File: src/rtl/pipelined_array_multiplier.sv
`default_nettype none
// ============================================================================
//  Module      : pipelined_array_multiplier
//  Description : Valid/ready pipelined WIDTHxWIDTH array multiplier, per-beat
//                unsigned or two's-complement operands.
//  Revision    : 1.0 - initial release
// ============================================================================
module pipelined_array_multiplier #(
    parameter int WIDTH  = 16,
    parameter int STAGES = 4
) (
    input  logic               clk,
    input  logic               rst,
    input  logic               in_valid,
    output logic               in_ready,
    input  logic [WIDTH-1:0]   a,
    input  logic [WIDTH-1:0]   b,
    input  logic               is_signed,
    output logic               out_valid,
    input  logic               out_ready,
    output logic [2*WIDTH-1:0] product
);

    localparam int PW   = 2 * WIDTH;
    localparam int ROWS = (WIDTH + STAGES - 1) / STAGES;

    // Rows lo..hi of the array; in signed mode the MSB row of b carries
    // negative weight, so it is subtracted rather than added.
    function automatic logic [PW-1:0] rows_sum(
        input logic [WIDTH-1:0] a_v,
        input logic [WIDTH-1:0] b_v,
        input logic             sgn,
        input int               lo,
        input int               hi
    );
        logic [PW-1:0]    a_ext;
        logic [PW-1:0]    acc;
        logic [WIDTH-1:0] bits;
        a_ext = sgn ? {{WIDTH{a_v[WIDTH-1]}}, a_v} : {{WIDTH{1'b0}}, a_v};
        acc   = '0;
        for (int i = 0; i < WIDTH; i++) begin
            bits = b_v >> i;
            if ((i >= lo) && (i <= hi) && bits[0]) begin
                if (sgn && (i == WIDTH - 1)) begin
                    acc = acc - (a_ext << i);
                end else begin
                    acc = acc + (a_ext << i);
                end
            end
        end
        return acc;
    endfunction

    logic [STAGES-1:0]            vld_q;
    logic [STAGES-1:0][WIDTH-1:0] a_q;
    logic [STAGES-1:0][WIDTH-1:0] b_q;
    logic [STAGES-1:0]            sgn_q;
    logic [STAGES-1:0][PW-1:0]    acc_q;

    logic [STAGES-1:0]            vld_d;
    logic [STAGES-1:0][WIDTH-1:0] a_d;
    logic [STAGES-1:0][WIDTH-1:0] b_d;
    logic [STAGES-1:0]            sgn_d;
    logic [STAGES-1:0][PW-1:0]    acc_d;

    logic                         out_valid_q;
    logic [PW-1:0]                product_q;
    logic                         w_advance;

    assign w_advance = !out_valid_q || out_ready;
    assign in_ready  = w_advance;
    assign out_valid = out_valid_q;
    assign product   = product_q;

    generate
        for (genvar k = 0; k < STAGES; k++) begin : g_stage
            localparam int LO     = k * ROWS;
            localparam int HI_RAW = (k + 1) * ROWS - 1;
            localparam int HI     = (HI_RAW > WIDTH - 1) ? WIDTH - 1 : HI_RAW;
            if (k == 0) begin : g_head
                assign vld_d[k] = in_valid;
                assign a_d[k]   = a;
                assign b_d[k]   = b;
                assign sgn_d[k] = is_signed;
                assign acc_d[k] = rows_sum(a, b, is_signed, LO, HI);
            end else begin : g_body
                assign vld_d[k] = vld_q[k-1];
                assign a_d[k]   = a_q[k-1];
                assign b_d[k]   = b_q[k-1];
                assign sgn_d[k] = sgn_q[k-1];
                assign acc_d[k] = acc_q[k-1]
                                + rows_sum(a_q[k-1], b_q[k-1], sgn_q[k-1], LO, HI);
            end
        end
    endgenerate

    always_ff @(posedge clk) begin
        if (rst) begin
            vld_q       <= '0;
            a_q         <= '0;
            b_q         <= '0;
            sgn_q       <= '0;
            acc_q       <= '0;
            out_valid_q <= 1'b0;
            product_q   <= '0;
        end else if (w_advance) begin
            vld_q <= vld_d;
            // Bubbles leave the previously held data in place.
            for (int k = 0; k < STAGES; k++) begin
                if (vld_d[k]) begin
                    a_q[k]   <= a_d[k];
                    b_q[k]   <= b_d[k];
                    sgn_q[k] <= sgn_d[k];
                    acc_q[k] <= acc_d[k];
                end
            end
            out_valid_q <= vld_q[STAGES-1];
            if (vld_q[STAGES-1]) begin
                product_q <= acc_q[STAGES-1];
            end
        end
    end

    // The last stage's operand copies have no consumer once all rows are summed.
    logic w_unused;
    assign w_unused = ^{a_q[STAGES-1], b_q[STAGES-1], sgn_q[STAGES-1]};

endmodule
`default_nettype wire

File: config.mk
export PLATFORM = asap7
export DESIGN_NAME = pipelined_array_multiplier
export DESIGN_NICKNAME = d
export VERILOG_FILES = /design/src/rtl/pipelined_array_multiplier.sv
export SDC_FILE = /design/constraint.sdc
export NUM_CORES = 1
export LEC_CHECK = 0
export ABC_AREA = 1
export BUFFER_PORTS_ARGS = -buffer_cell BUFx2_ASAP7_75t_R
export CAP_MARGIN = 20
export CORE_MARGIN = 1
export CORE_UTILIZATION = 50
export CORNER = BC
export DETAILED_ROUTE_END_ITERATION = 12
export PLACE_DENSITY_LB_ADDON = 0.05
export RECOVER_POWER = 50
export SYNTH_ARGS = -nofsm -noshare
export SYNTH_HDL_FRONTEND = slang
export SYNTH_SLANG_ARGS = --single-unit
File: constraint.sdc
# times in ps, capacitances in fF
create_clock -name clk -period 1360 [get_ports clk]
set_input_delay 408 -clock clk [delete_from_list [all_inputs] [get_ports clk]]
set_output_delay 408 -clock clk [all_outputs]
set_load 2 [all_outputs]
File: asap7_excerpts/config.mk
# From asap7/config.mk (excerpt)
# A value set with ?= is a default, which the design's own settings replace.
export DONT_USE_CELLS          = *x1p*_ASAP7* *xp*_ASAP7*
export DONT_USE_CELLS          += SDF* ICG*
export MIN_ROUTING_LAYER       ?= M2
export MIN_CLK_ROUTING_LAYER   ?= M4
export MAX_ROUTING_LAYER       ?= M7
File: asap7_excerpts/tech.lef
# From asap7/lef/asap7_tech_1x_201209.lef (excerpt)
LAYER M1
  TYPE ROUTING ;
  DIRECTION VERTICAL ;
  PITCH 0.036 ;
  WIDTH 0.018 ;
END M1
LAYER M2
  TYPE ROUTING ;
  DIRECTION HORIZONTAL ;
  WIDTH 0.018 ;
  PITCH 0.045 0.036 ;
END M2
LAYER M3
  TYPE ROUTING ;
  DIRECTION VERTICAL ;
  PITCH 0.036 ;
  WIDTH 0.018 ;
END M3
LAYER M4
  TYPE ROUTING ;
  DIRECTION HORIZONTAL ;
  PITCH 0.048 ;
  WIDTH 0.024 ;
END M4
LAYER M5
  TYPE ROUTING ;
  DIRECTION VERTICAL ;
  PITCH 0.048 ;
  WIDTH 0.024 ;
END M5
LAYER M6
  TYPE ROUTING ;
  DIRECTION HORIZONTAL ;
  PITCH 0.064 ;
  WIDTH 0.032 ;
END M6
LAYER M7
  TYPE ROUTING ;
  DIRECTION VERTICAL ;
  PITCH 0.064 ;
  WIDTH 0.032 ;
  TYPE ROUTING ;
  DIRECTION VERTICAL ;
END M7
# From asap7/lef/asap7sc7p5t_28_R_1x_220121a.lef (excerpt)
SITE asap7sc7p5t
  CLASS CORE ;
  SIZE 0.054 BY 0.270 ;
END asap7sc7p5t
File: asap7_excerpts/setRC.tcl
# From asap7/setRC.tcl (excerpt)
# Resistance in kohm and capacitance in fF, per um of wire. Final timing uses extracted values instead.
set_layer_rc -layer M2 -resistance 4.62311E-02 -capacitance 1.84542E-01
set_layer_rc -layer M3 -resistance 3.63251E-02 -capacitance 1.53955E-01
set_layer_rc -layer M4 -resistance 2.03083E-02 -capacitance 1.89434E-01
set_layer_rc -layer M5 -resistance 1.93005E-02 -capacitance 1.71593E-01
set_layer_rc -layer M6 -resistance 1.18619E-02 -capacitance 1.76146E-01
set_layer_rc -layer M7 -resistance 1.25311E-02 -capacitance 1.47030E-01
set_wire_rc -signal -resistance 3.23151E-02 -capacitance 1.73323E-01
set_wire_rc -clock -resistance 5.13971E-02 -capacitance 1.44549E-01
File: asap7_excerpts/cells.lib
/* Parts of the Liberty data used for synthesis and timing (excerpt, values as in the source). It
   holds, for a selection of cell families, the type with the most instances after synthesis of the
   first run. Some cells of the worst setup path after layout of the first run are included. Delay
   tables are given for some arcs of that path, cut to the rows and columns near its slews and
   loads. The other tables are samples, cut to their first index points. Units and nominal
   conditions, the same in each file, are given once. Other cells, attributes and tables are
   omitted. */
/* asap7/lib/NLDM/asap7sc7p5t_AO_RVT_FF_nldm_211120.lib.gz */
library (asap7sc7p5t_AO_RVT_FF_nldm_211120) {
  delay_model : table_lookup;
  capacitive_load_unit (1,ff);
  leakage_power_unit : "1pW";
  time_unit : "1ps";
  voltage_unit : "1V";
  nom_temperature : 0;
  nom_voltage : 0.77;
  operating_conditions (PVT_0P77V_0C) {
    process : 1;
    temperature : 0;
    voltage : 0.77;
  }
  power_lut_template (power_template_7x7_x1) {
    variable_1 : input_transition_time;
    variable_2 : total_output_net_capacitance;
  }
  cell (AOI21x1_ASAP7_75t_R) {
    area : 0.11664;
    leakage_power () {
      value : 80.7926;
    }
    pin (Y) {
      direction : output;
      function : "(!A1 * !B) + (!A2 * !B)";
      internal_power () {
        related_pin : "B";
        when : "(!A1 * !A2)";
        rise_power (power_template_7x7_x1) {
          index_1 ("5, 10");
          index_2 ("0.36, 0.72, 1.44");
          values ( \
            "0.3248, 0.329582, 0.334552", \
            "0.319334, 0.321987, 0.326667" \
          );
        }
      }
    }
    pin (A1) {
      direction : input;
      capacitance : 1.23979;
    }
    pin (A2) {
      direction : input;
      capacitance : 1.08977;
    }
    pin (B) {
      direction : input;
      capacitance : 1.24162;
    }
  }
}
/* asap7/lib/NLDM/asap7sc7p5t_INVBUF_RVT_FF_nldm_220122.lib.gz */
library (asap7sc7p5t_INVBUF_RVT_FF_nldm_211120) {
  lu_table_template (delay_template_7x7_x1) {
    variable_1 : input_net_transition;
    variable_2 : total_output_net_capacitance;
  }
  cell (BUFx2_ASAP7_75t_R) {
    area : 0.0729;
    pin (Y) {
      direction : output;
      function : "A";
      timing () {
        related_pin : "A";
        timing_sense : positive_unate;
        timing_type : combinational;
        cell_fall (delay_template_7x7_x1) {
          index_1 ("5, 10, 20, 40, 80");
          index_2 ("1.44, 2.88");
          values ( \
            "13.3951, 15.6055", \
            "15.033, 17.2451", \
            "18.1586, 20.3794", \
            "22.9131, 25.2633", \
            "29.5341, 32.0679" \
          );
        }
      }
    }
    pin (A) {
      direction : input;
      capacitance : 0.577042;
    }
  }
  cell (INVx1_ASAP7_75t_R) {
    area : 0.04374;
    leakage_power () {
      value : 32.6162;
    }
    pin (Y) {
      direction : output;
      function : "!A";
      timing () {
        related_pin : "A";
        timing_sense : negative_unate;
        timing_type : combinational;
        cell_fall (delay_template_7x7_x1) {
          index_1 ("40, 80, 160");
          index_2 ("11.52, 23.04");
          values ( \
            "40.9069, 67.4718", \
            "53.035, 80.1167", \
            "69.4384, 104.651" \
          );
        }
      }
    }
    pin (A) {
      direction : input;
      capacitance : 0.683716;
    }
  }
}
/* asap7/lib/NLDM/asap7sc7p5t_SIMPLE_RVT_FF_nldm_211120.lib.gz */
library (asap7sc7p5t_SIMPLE_RVT_FF_nldm_250407) {
  lu_table_template (delay_template_7x7) {
    variable_1 : input_net_transition;
    variable_2 : total_output_net_capacitance;
  }
  power_lut_template (power_template_7x7) {
    variable_1 : input_transition_time;
    variable_2 : total_output_net_capacitance;
  }
  cell (NAND2x1_ASAP7_75t_R) {
    area : 0.08748;
    cell_leakage_power : 73.0228;
    leakage_power () {
      value : 73.0228;
    }
    pin (Y) {
      direction : output;
      function : "(!A) + (!B)";
      internal_power () {
        related_pin : "B";
        rise_power (power_template_7x7) {
          index_1 ("5, 10, 20");
          index_2 ("0.72, 1.44, 2.88");
          values ( \
            "0.258992, 0.283162, 0.305277", \
            "0.236216, 0.257186, 0.281577", \
            "0.228164, 0.240709, 0.257539" \
          );
        }
      }
    }
    pin (A) {
      direction : input;
      capacitance : 1.07898;
    }
    pin (B) {
      direction : input;
      capacitance : 1.08055;
    }
  }
  cell (NOR2x1_ASAP7_75t_R) {
    area : 0.08748;
    pin (Y) {
      direction : output;
      function : "(!A * !B)";
      timing () {
        related_pin : "B";
        timing_sense : negative_unate;
        timing_type : combinational;
        cell_rise (delay_template_7x7) {
          index_1 ("5, 10");
          index_2 ("5.76, 11.52");
          values ( \
            "19.1487, 33.8854", \
            "20.7021, 35.4657" \
          );
        }
      }
    }
    pin (A) {
      direction : input;
      capacitance : 1.08944;
    }
    pin (B) {
      direction : input;
      capacitance : 1.10419;
    }
  }
}
# Word level (Yosys, flattened, before mapping)
# Cells that the tools add are included.
# word_totals
regBits	264
in_bits	37
output_inout_bits	34
wordCells	60
# classes
n_addsub	16
muxes	21
reduce_logical	7
# ops
cell	n
$mux W32	18
$add A32 B32 Y32	15
$sub A32 B32 Y32	1
$mux W28	1
$mux W24	1
$mux W20	1
$reduce_and A2 Y1	5
$logic_not A1 Y1	1
$logic_or A1 B1 Y1	1

# Longest topological paths before layout
# Gate-level depths: netlist of the first run.
# logic_depth
depth_word	10
depth_mapped	39
depth_no_buf	37

# Least setup slack after synthesis of the first run
# Ideal clock, no wire load.
# synth_path
kind	input -> register
from	in b[0]
to	reg acc_q[17] (netlist bit)
setup_time_ps	13.9
t_arrival_ps	863.2
t_required_ps	1346.1
slack_ps	482.9
path_stages	27
path_buffers	3
cell_sequence	BUFx2 -> BUFx2 -> BUFx2 -> AND2x2 -> XNOR2x2 -> NOR2x1 -> FAx1 -> INVx1 -> FAx1 -> FAx1 -> FAx1 -> NOR2x1 -> AO21x1 -> INVx1 -> FAx1 -> MAJx2 -> INVx1 -> OAI21x1 -> AOI21x1 -> AOI21x1 -> NAND2x1 -> AOI21x1 -> AOI21x1 -> OAI21x1 -> XOR2x2 -> OAI21x1 -> AOI21x1
# synth_via
elab_chain_cells	7
# synth_rtl
item	line	source
from (decl)	17	input logic [WIDTH-1:0] b,
$mux W32 *	43	if ((i >= lo) && (i <= hi) && bits[0]) begin
$add A32 B32 Y32	47	acc = acc + (a_ext << i);
$mux W32 *	43	
$add A32 B32 Y32	47	
$mux W32 *	43	
$add A32 B32 Y32	47	
$mux W32 *	43	
to (signal, indexed assignment)	114	acc_q[k] <= acc_d[k];
to (decl)	58	logic [STAGES-1:0][PW-1:0] acc_q;
# Mark *: on every way between the ends. The rest lies on a longest branch, timed or not.
# A chain may end at the register's enable or synchronous reset.

# Worst setup path after layout of the first run
# layout_path
from	in out_ready
to	out in_ready
# layout_via
elab_chain_cells	1
# layout_rtl
item	line	source
from (decl)	20	input logic out_ready,
$logic_or A1 B1 Y1	70	assign w_advance = !out_valid_q || out_ready;
to (decl)	15	output logic in_ready,
# No other way between the ends.

# Cells and area after synthesis of the first run, for the excerpt's cell types
# synth_cell_usage
cell_type	n	total_area_um2
INVx1	582	25.457
AOI21x1	436	50.855
NAND2x1	435	38.054
NOR2x1	390	34.117
BUFx2	136	9.914
types not in the excerpt (40)	1937	268.622
total	3916	427.019

# Worst setup path after layout of the first run, arc by arc
# With extracted wires. A load is pins plus wire; the timer also models wire resistance, so a delay can differ from the table's value at that load.
# layout_path_start
kind	input -> output
input_arrival_ps	408.0
# layout_path_arcs
cell_type	arc	edge_in_out	wire_delay_in_ps	in_slew_ps	load_cap_fF	arc_delay_ps	out_arrival_ps
BUFx2	A -> Y	fall -> fall	0.0	0.1	1.19	11.4	419.4
NOR2x1	B -> Y	fall -> rise	0.1	6.3	6.86	22.1	441.6
INVx1	A -> Y	rise -> fall	0.3	44.8	13.01	44.8	486.8
BUFx2	A -> Y	fall -> fall	2.9	73.9	2.67	30.5	520.1
# layout_path_end
t_arrival_ps	520.5
t_required_ps	952.0
slack_ps	431.5

==> flow_metrics.env, run 1 <==
export IMPL_sw_frac_of_total_pct=41.6
export IMPL_track_usage_pct=12.0
export IMPL_stdcell_count=4117
export IMPL_critical_path_most_common_cell="BUFx2"
export IMPL_synth_cell_types=45
export IMPL_power_density_nw_per_um2=2370
export IMPL_hold_viol_final=0
export IMPL_nFillCells=4742
export IMPL_initial_core_util_pct=50.7
export IMPL_dp_cells=4089
export IMPL_root_buffer="BUFx8"
export IMPL_gp_congestion=0.593
export IMPL_yosys_warnings=1
export IMPL_drtAntennaViolNets=0
export IMPL_drv_cap=3
export IMPL_io_pins=71
export IMPL_syn_nets=4000
export IMPL_seq_power_share_pct=29.2
export IMPL_violations="max-capacitance violations, max-slew violations"
export IMPL_setup_viol=0
export IMPL_yosysSeqAreaShare_pct=15.6
export IMPL_dr_pass1_iters=4
export IMPL_synth_main_ff_cell="DFFHQNx1"
export IMPL_dp_hpwl_um=7910
export IMPL_wl_per_cell_um=2.36
export IMPL_drive_above_1_share_pct=25.0
export IMPL_finalSetupTns_ps=0
export IMPL_final_cell_mix="INVx1, AOI21x1, NAND2x1"
export IMPL_drt_iter0_markers=414
export IMPL_grt_pass1_vias=29102
export IMPL_max_slew_margin_pct=-37.3
export IMPL_die_h_um=31.2
export IMPL_area_growth_pct=1.70
export IMPL_row_count=107
export IMPL_post_cts_resize_count=0
export IMPL_crit_arrival_ps=521
export IMPL_final_period_utilization_pct=68.3
export IMPL_cts_buffers=16
export IMPL_routed_wl_um=9720
export IMPL_crit_slowest_cell="INVx1"
export IMPL_cp_buffers_inverters=3
export IMPL_port_buffers=70
export IMPL_grt_ovfl_total=0
export IMPL_cts_hold_buf=0
export IMPL_outcome="complete, but fails checks"
export IMPL_post_cts_setup_buffers=0
export IMPL_grt_max_degree=84
export IMPL_p_comb_share_pct=48.2
export IMPL_avgSynthCellArea_um2=0.109
export IMPL_synth_area_um2=427
export IMPL_drc=0
export IMPL_post_route_min_period_ps=929
export IMPL_cts_clk_slew_worst_paths_ps=14
export IMPL_fp_dieW_um=31.2
export IMPL_vdd_drop_max_v=0.00120
export IMPL_switchingPower_w=0.000427
export IMPL_finClkSkew_ps=5.98
export IMPL_route_layer_m2_wl_um=3600
export IMPL_p_leak_nw=292
export IMPL_critical_path_startpoint_type="primary input"
export IMPL_synthCells=3916
export IMPL_max_freq_mhz=1080
export IMPL_cpLargestDelayFamily="buffers and inverters"
export IMPL_clockPowerShare_pct=22.5
export IMPL_insertion_delay_ps=67
export IMPL_num_vias=30614
export IMPL_n_antenna_cell=0
export IMPL_rsz0062_at_grt="false"
export IMPL_cp_max_fo=11
export IMPL_wl_m4_um=510
export IMPL_cts_htree_levels=1
export IMPL_hold_class="flop to flop"
export IMPL_crit_path_cell_trace="BUFx2, NOR2x1, INVx1, BUFx2"
export IMPL_clock_sinks=228
export IMPL_vias_per_cell=7.44
export IMPL_tritoncts="done"
export IMPL_clockBufferDepth=3
export IMPL_final_common_cell="INVx1"
export IMPL_dr_wl_m3_um=5410
export IMPL_ys_ff_latch=228
export IMPL_num_nets_final=3923
export IMPL_core_area_um2=842
export IMPL_tightest_slew_ps=439
export IMPL_synthArstFlopShare_pct=0
export IMPL_dieArea_um2=975
export IMPL_crit_required_ps=952
export IMPL_slew_viol_final=204
export IMPL_critical_path_class="primary input to output port"
export IMPL_p_int_w=0.000601
export IMPL_max_stage_delay_ps=45
export IMPL_grt_pass1_wl_um=15100
export IMPL_endpoint_kind="output port"
power by group through the flow:
stage,logic (W),registers (W),clock network [W]
3_5_place_dp,0.000494,0.000309,0
2_1_floorplan,0.000465,0.000292,0
6_report,0.000496,0.000300,0.000232
5_1_grt,0.000517,0.000301,0.000243
4_1_cts,0.000495,0.000301,0.000236
3_3_place_gp,0.000489,0.000309,0
flip-flops by register name, indices dropped and copies added (netlist names):
signal / count
a_d: 48
product: 32
b_d: 24
acc_q: 116
out_valid: 1
vld_q: 4
sgn_q: 3
area by class of cell:
type / count / area, um^2 / share of cell area (%)
multi-input cells: 2887 / 318 / 73.2
flip-flops and latches: 228 / 66.5 / 15.3
inverters: 623 / 27.9 / 6.44
well taps: 268 / 7.81 / 1.80
repair buffers: 83 / 6.18 / 1.42
clock buffers: 20 / 5.48 / 1.26
clock inverters: 8 / 2.35 / 0.541
metrics by stage:
| step | cell area [um^2] | hold slack (ps) | util [%] | power [W] | setup slack (ps) |
|---|---|---|---|---|---|
| after floorplan | 427 | 34.3 | - | 0.000757 | 483 |
| after global placement | 427 | 35.4 | 50.6 | 0.000798 | 434 |
| after detailed placement | 427 | 35.7 | 50.6 | 0.000803 | 432 |
| after CTS | 434 | 35.9 | 51.6 | 0.00103 | 432 |
| after global routing | 434 | 36.2 | 51.6 | 0.00106 | 427 |
| final | 434 | 35.5 | 51.6 | 0.00103 | 431 |
worst paths after layout:
kind,slack (ps),depth (start not counted),startpoint,endpoint
max,431,4,out_ready,in_ready
min,36,1,acc_q[68]$_SDFFE_PP0P_,acc_q[68]$_SDFFE_PP0P_
max reg2reg,489,31,b_d[21]$_SDFFE_PP0P_,acc_q[58]$_SDFFE_PP0P_
min reg2reg,36,1,acc_q[68]$_SDFFE_PP0P_,acc_q[68]$_SDFFE_PP0P_
logic make-up (layout without fill, tap and decap cells):
group	Yosys count	in the layout	share of synthesized area [%]
compound gates	1358	1358	34.7
xor+xnor	253	253	9.54
simple gates	1208	1208	27.3
flops	228	228	15.6
buf+inv	801	734	9.97
fa+ha+maj	68	68	2.89
worst register-to-register path, delay by kind of cell (launching register included):
kind / cells / stage delay, ps
adders and majority gates: 6 / 220
DFF: 1 / 114
xor gates and xnor gates: 2 / 51
AOI/OAI and AO/OA: 12 / 232
and+or+nand+nor: 7 / 106
buffers and inverters: 4 / 138
synth_stat cells (4+ instances only):
library cell	n	area [um^2]
AND2x2	161	14.1
AND3x1	40	3.50
AO21x1	243	21.3
AOI211x1	4	0.700
AOI21x1	436	50.9
BUFx2	136	9.91
BUFx3	25	2.19
BUFx4f	4	0.467
BUFx6f	9	1.31
DFFHQNx1	228	66.5
FAx1	47	9.59
INVx1	582	25.5
INVx2	35	2.04
INVx3	5	0.365
MAJx2	21	2.76
NAND2x1	435	38.1
NAND2x2	19	2.77
NAND3x1	78	12.5
NOR2x1	390	34.1
NOR2x2	23	3.35
NOR3x1	27	4.33
OA211x2	52	6.07
OA21x2	257	26.2
OAI21x1	354	41.3
OAI22x1	4	0.583
OR2x2	23	2.01
XNOR2x2	25	4.01
XOR2x1	7	1.22
XOR2x2	218	35.0
layer usage:
metal | track usage, % | share of wire (%) | vias up
M1 | - | - | 12301
M2 | 25.5 | 37 | 17133
M3 | 28.4 | 56 | 1048
M4 | 1.49 | 5.2 | 132
M5 | 1.70 | 2.0 | 0
M6 | 0 | 0 | 0
M7 | 0 | 0 | -
Power figures use the tool's default switching activity.
==> run 2: changes to the inputs <==
==> constraint.sdc (replaced) <==
# times in ps, capacitances in fF
create_clock -name clk -period 784 [get_ports clk]
set_input_delay 235.2 -clock clk [delete_from_list [all_inputs] [get_ports clk]]
set_output_delay 235.2 -clock clk [all_outputs]
set_load 2 [all_outputs]
==> run 2 against run 1 <==
The flow still finishes with violations (max-capacitance violations, max-slew violations). Count of clock-buffer cells in the layout rose by 1. Non-clock buffer count rose by 22. Cell area rose by 0.30%. Clock skew rose by 1.0 ps. Highest routed layer unchanged. Final cell count rose by 0.53%. Wire length rose by 0.70%. Worst hold slack improved by 0.063 ps. Combinational power rose by 75%. Critical path depth rose by 27. Utilization rose by 0.15 points. Via count rose by 0.29%. Register-to-register slack got worse by 440 ps.
==> flow_metrics.env, run 2 (synthesis results as in run 1) <==
export IMPL_final_cell_mix="INVx1, AOI21x1, NAND2x1"
export IMPL_crit_slowest_cell="DFFHQNx1"
export IMPL_hold_class="flop to flop"
export IMPL_finalSetupTns_ps=0
export IMPL_vias_per_cell=7.42
export IMPL_hold_end="b_d[44]$_SDFFE_PP0P_"
export IMPL_crit_required_ps=838
export IMPL_post_cts_resize_count=0
export IMPL_dr_wl_m3_um=5420
export IMPL_largest_register="acc_q"
export IMPL_ff2ff_path_depth=31
export IMPL_critical_path_class="flop to flop"
export IMPL_cts_hold_buf=0
export IMPL_cp_max_fo=11
export IMPL_timing_rr_end="acc_q[58]$_SDFFE_PP0P_"
export IMPL_r2r_start="b_d[20]$_SDFFE_PP0P_"
export IMPL_max_freq_mhz=1350
export IMPL_hold_viol_final=0
export IMPL_hp_start="b_d[44]$_SDFFE_PP0P_"
export IMPL_max_slew_margin_pct=-25.5
export IMPL_row_count=107
export IMPL_largest_reg_flops=116
export IMPL_track_usage_pct=12.1
export IMPL_p_leak_nw=294
export IMPL_dr_pass1_iters=4
export IMPL_violations="max-capacitance violations, max-slew violations"
export IMPL_grt_pass1_vias=29149
export IMPL_stdcell_count=4139
export IMPL_rrSetupSlack_ps=46
export IMPL_wl_per_cell_um=2.36
export IMPL_setup_viol=0
export IMPL_num_vias=30702
export IMPL_crit_arrival_ps=793
export IMPL_drive_above_1_share_pct=25.4
export IMPL_drv_cap=1
export IMPL_final_common_cell="INVx1"
export IMPL_cts_buffers=16
export IMPL_rsz0062_at_grt="false"
export IMPL_cts_clk_slew_worst_paths_ps=17
export IMPL_routed_wl_um=9790
export IMPL_io_pins=71
export IMPL_port_buffers=70
export IMPL_dp_hpwl_um=8020
export IMPL_endpoint_kind="flop"
export IMPL_area_growth_pct=2.00
export IMPL_gp_congestion=0.594
export IMPL_post_cts_setup_buffers=0
export IMPL_max_stage_delay_ps=73
export IMPL_root_buffer="BUFx8"
export IMPL_drc=0
export IMPL_cts_htree_levels=1
export IMPL_core_area_um2=842
export IMPL_power_density_nw_per_um2=4090
export IMPL_grt_max_degree=70
export IMPL_slew_viol_final=60
export IMPL_insertion_delay_ps=68
export IMPL_num_nets_final=3945
export IMPL_vdd_drop_max_v=0.00177
export IMPL_route_layer_m2_wl_um=3670
export IMPL_dp_cells=4111
export IMPL_fp_dieW_um=31.2
export IMPL_post_route_min_period_ps=738
export IMPL_die_h_um=31.2
export IMPL_wl_m4_um=474
export IMPL_finClkSkew_ps=7.02
export IMPL_dieArea_um2=975
export IMPL_min_delay_path_depth=1
export IMPL_whs_ps=35.6
export IMPL_tritoncts="done"
export IMPL_n_antenna_cell=0
export IMPL_final_period_utilization_pct=94.2
export IMPL_initial_core_util_pct=50.7
export IMPL_tightest_slew_ps=401
export IMPL_drtAntennaViolNets=0
export IMPL_clock_sinks=228
export IMPL_grt_ovfl_total=0
export IMPL_outcome="complete, but fails checks"
export IMPL_drt_iter0_markers=459
export IMPL_critical_path_startpoint_type="flop"
export IMPL_clockBufferDepth=3
export IMPL_grt_pass1_wl_um=15300
==> run 2: cell count changes in the layout (fill, tap and decap cells not counted), sizes merged <==
cell     before  now
BUF         103  126
CKINVDC       6    3
INV         625  627
==> run 2: cell type report <==
class	instances	area [um^2]
Fill cell	4769	407
Multi-Input combinational cell	2887	318
Sequential cell	228	66.5
Inverter	623	28.0
Timing Repair Buffer	105	8.11
Tap cell	268	7.81
Clock buffer	21	5.67
Clock inverter	7	1.50
==> run 2: worst max path at each step <==
stage	startpoint	end	slack, ps	cells after the start
2_1_floorplan	b[0]	acc_q[17]$_SDFFE_PP0P_	80	27
3_3_place_gp	b[0]	acc_q[16]$_SDFFE_PP0P_	52	29
3_5_place_dp	b[0]	acc_q[16]$_SDFFE_PP0P_	47	29
4_1_cts	b_d[20]$_SDFFE_PP0P_	acc_q[58]$_SDFFE_PP0P_	48	31
5_1_grt	b_d[20]$_SDFFE_PP0P_	acc_q[58]$_SDFFE_PP0P_	18	31
6_report	b_d[20]$_SDFFE_PP0P_	acc_q[58]$_SDFFE_PP0P_	46	31
==> run 2: critical path, delay by kind of cell, from the launching register on <==
family / cells / cell delay, ps
AO/OA/AOI/OAI: 12 / 183
flip-flops: 1 / 73
AND/OR/NAND/NOR: 7 / 112
XOR/XNOR: 2 / 55
adder cells (fa/ha/maj): 7 / 253
buffers and inverters: 3 / 43
==> run 2: through the flow <==
stage          utilization (%)  power, W  setup WS, ps  area, um^2
2_1_floorplan                -   0.00131          79.7         427
3_3_place_gp              50.9   0.00139          52.3         428
3_5_place_dp              50.9   0.00139          47.0         429
4_1_cts                   51.8   0.00179          48.4         436
5_1_grt                   51.7   0.00184          18.4         436
6_report                  51.7   0.00178          45.6         436
==> run 2: layer usage <==
metal	global-route usage, %	share of wire [%]
M4	1.22	4.8
M2	26.2	38
M7	0	0
M5	1.62	2.2
M3	28.7	55
M6	0	0
==> run 2: where the power goes <==
group	internal [W]	switching (W)	total [W]
clock network	0.000211	0.000190	0.000401
registers	0.000474	0.0000401	0.000514
logic	0.000358	0.000509	0.000866
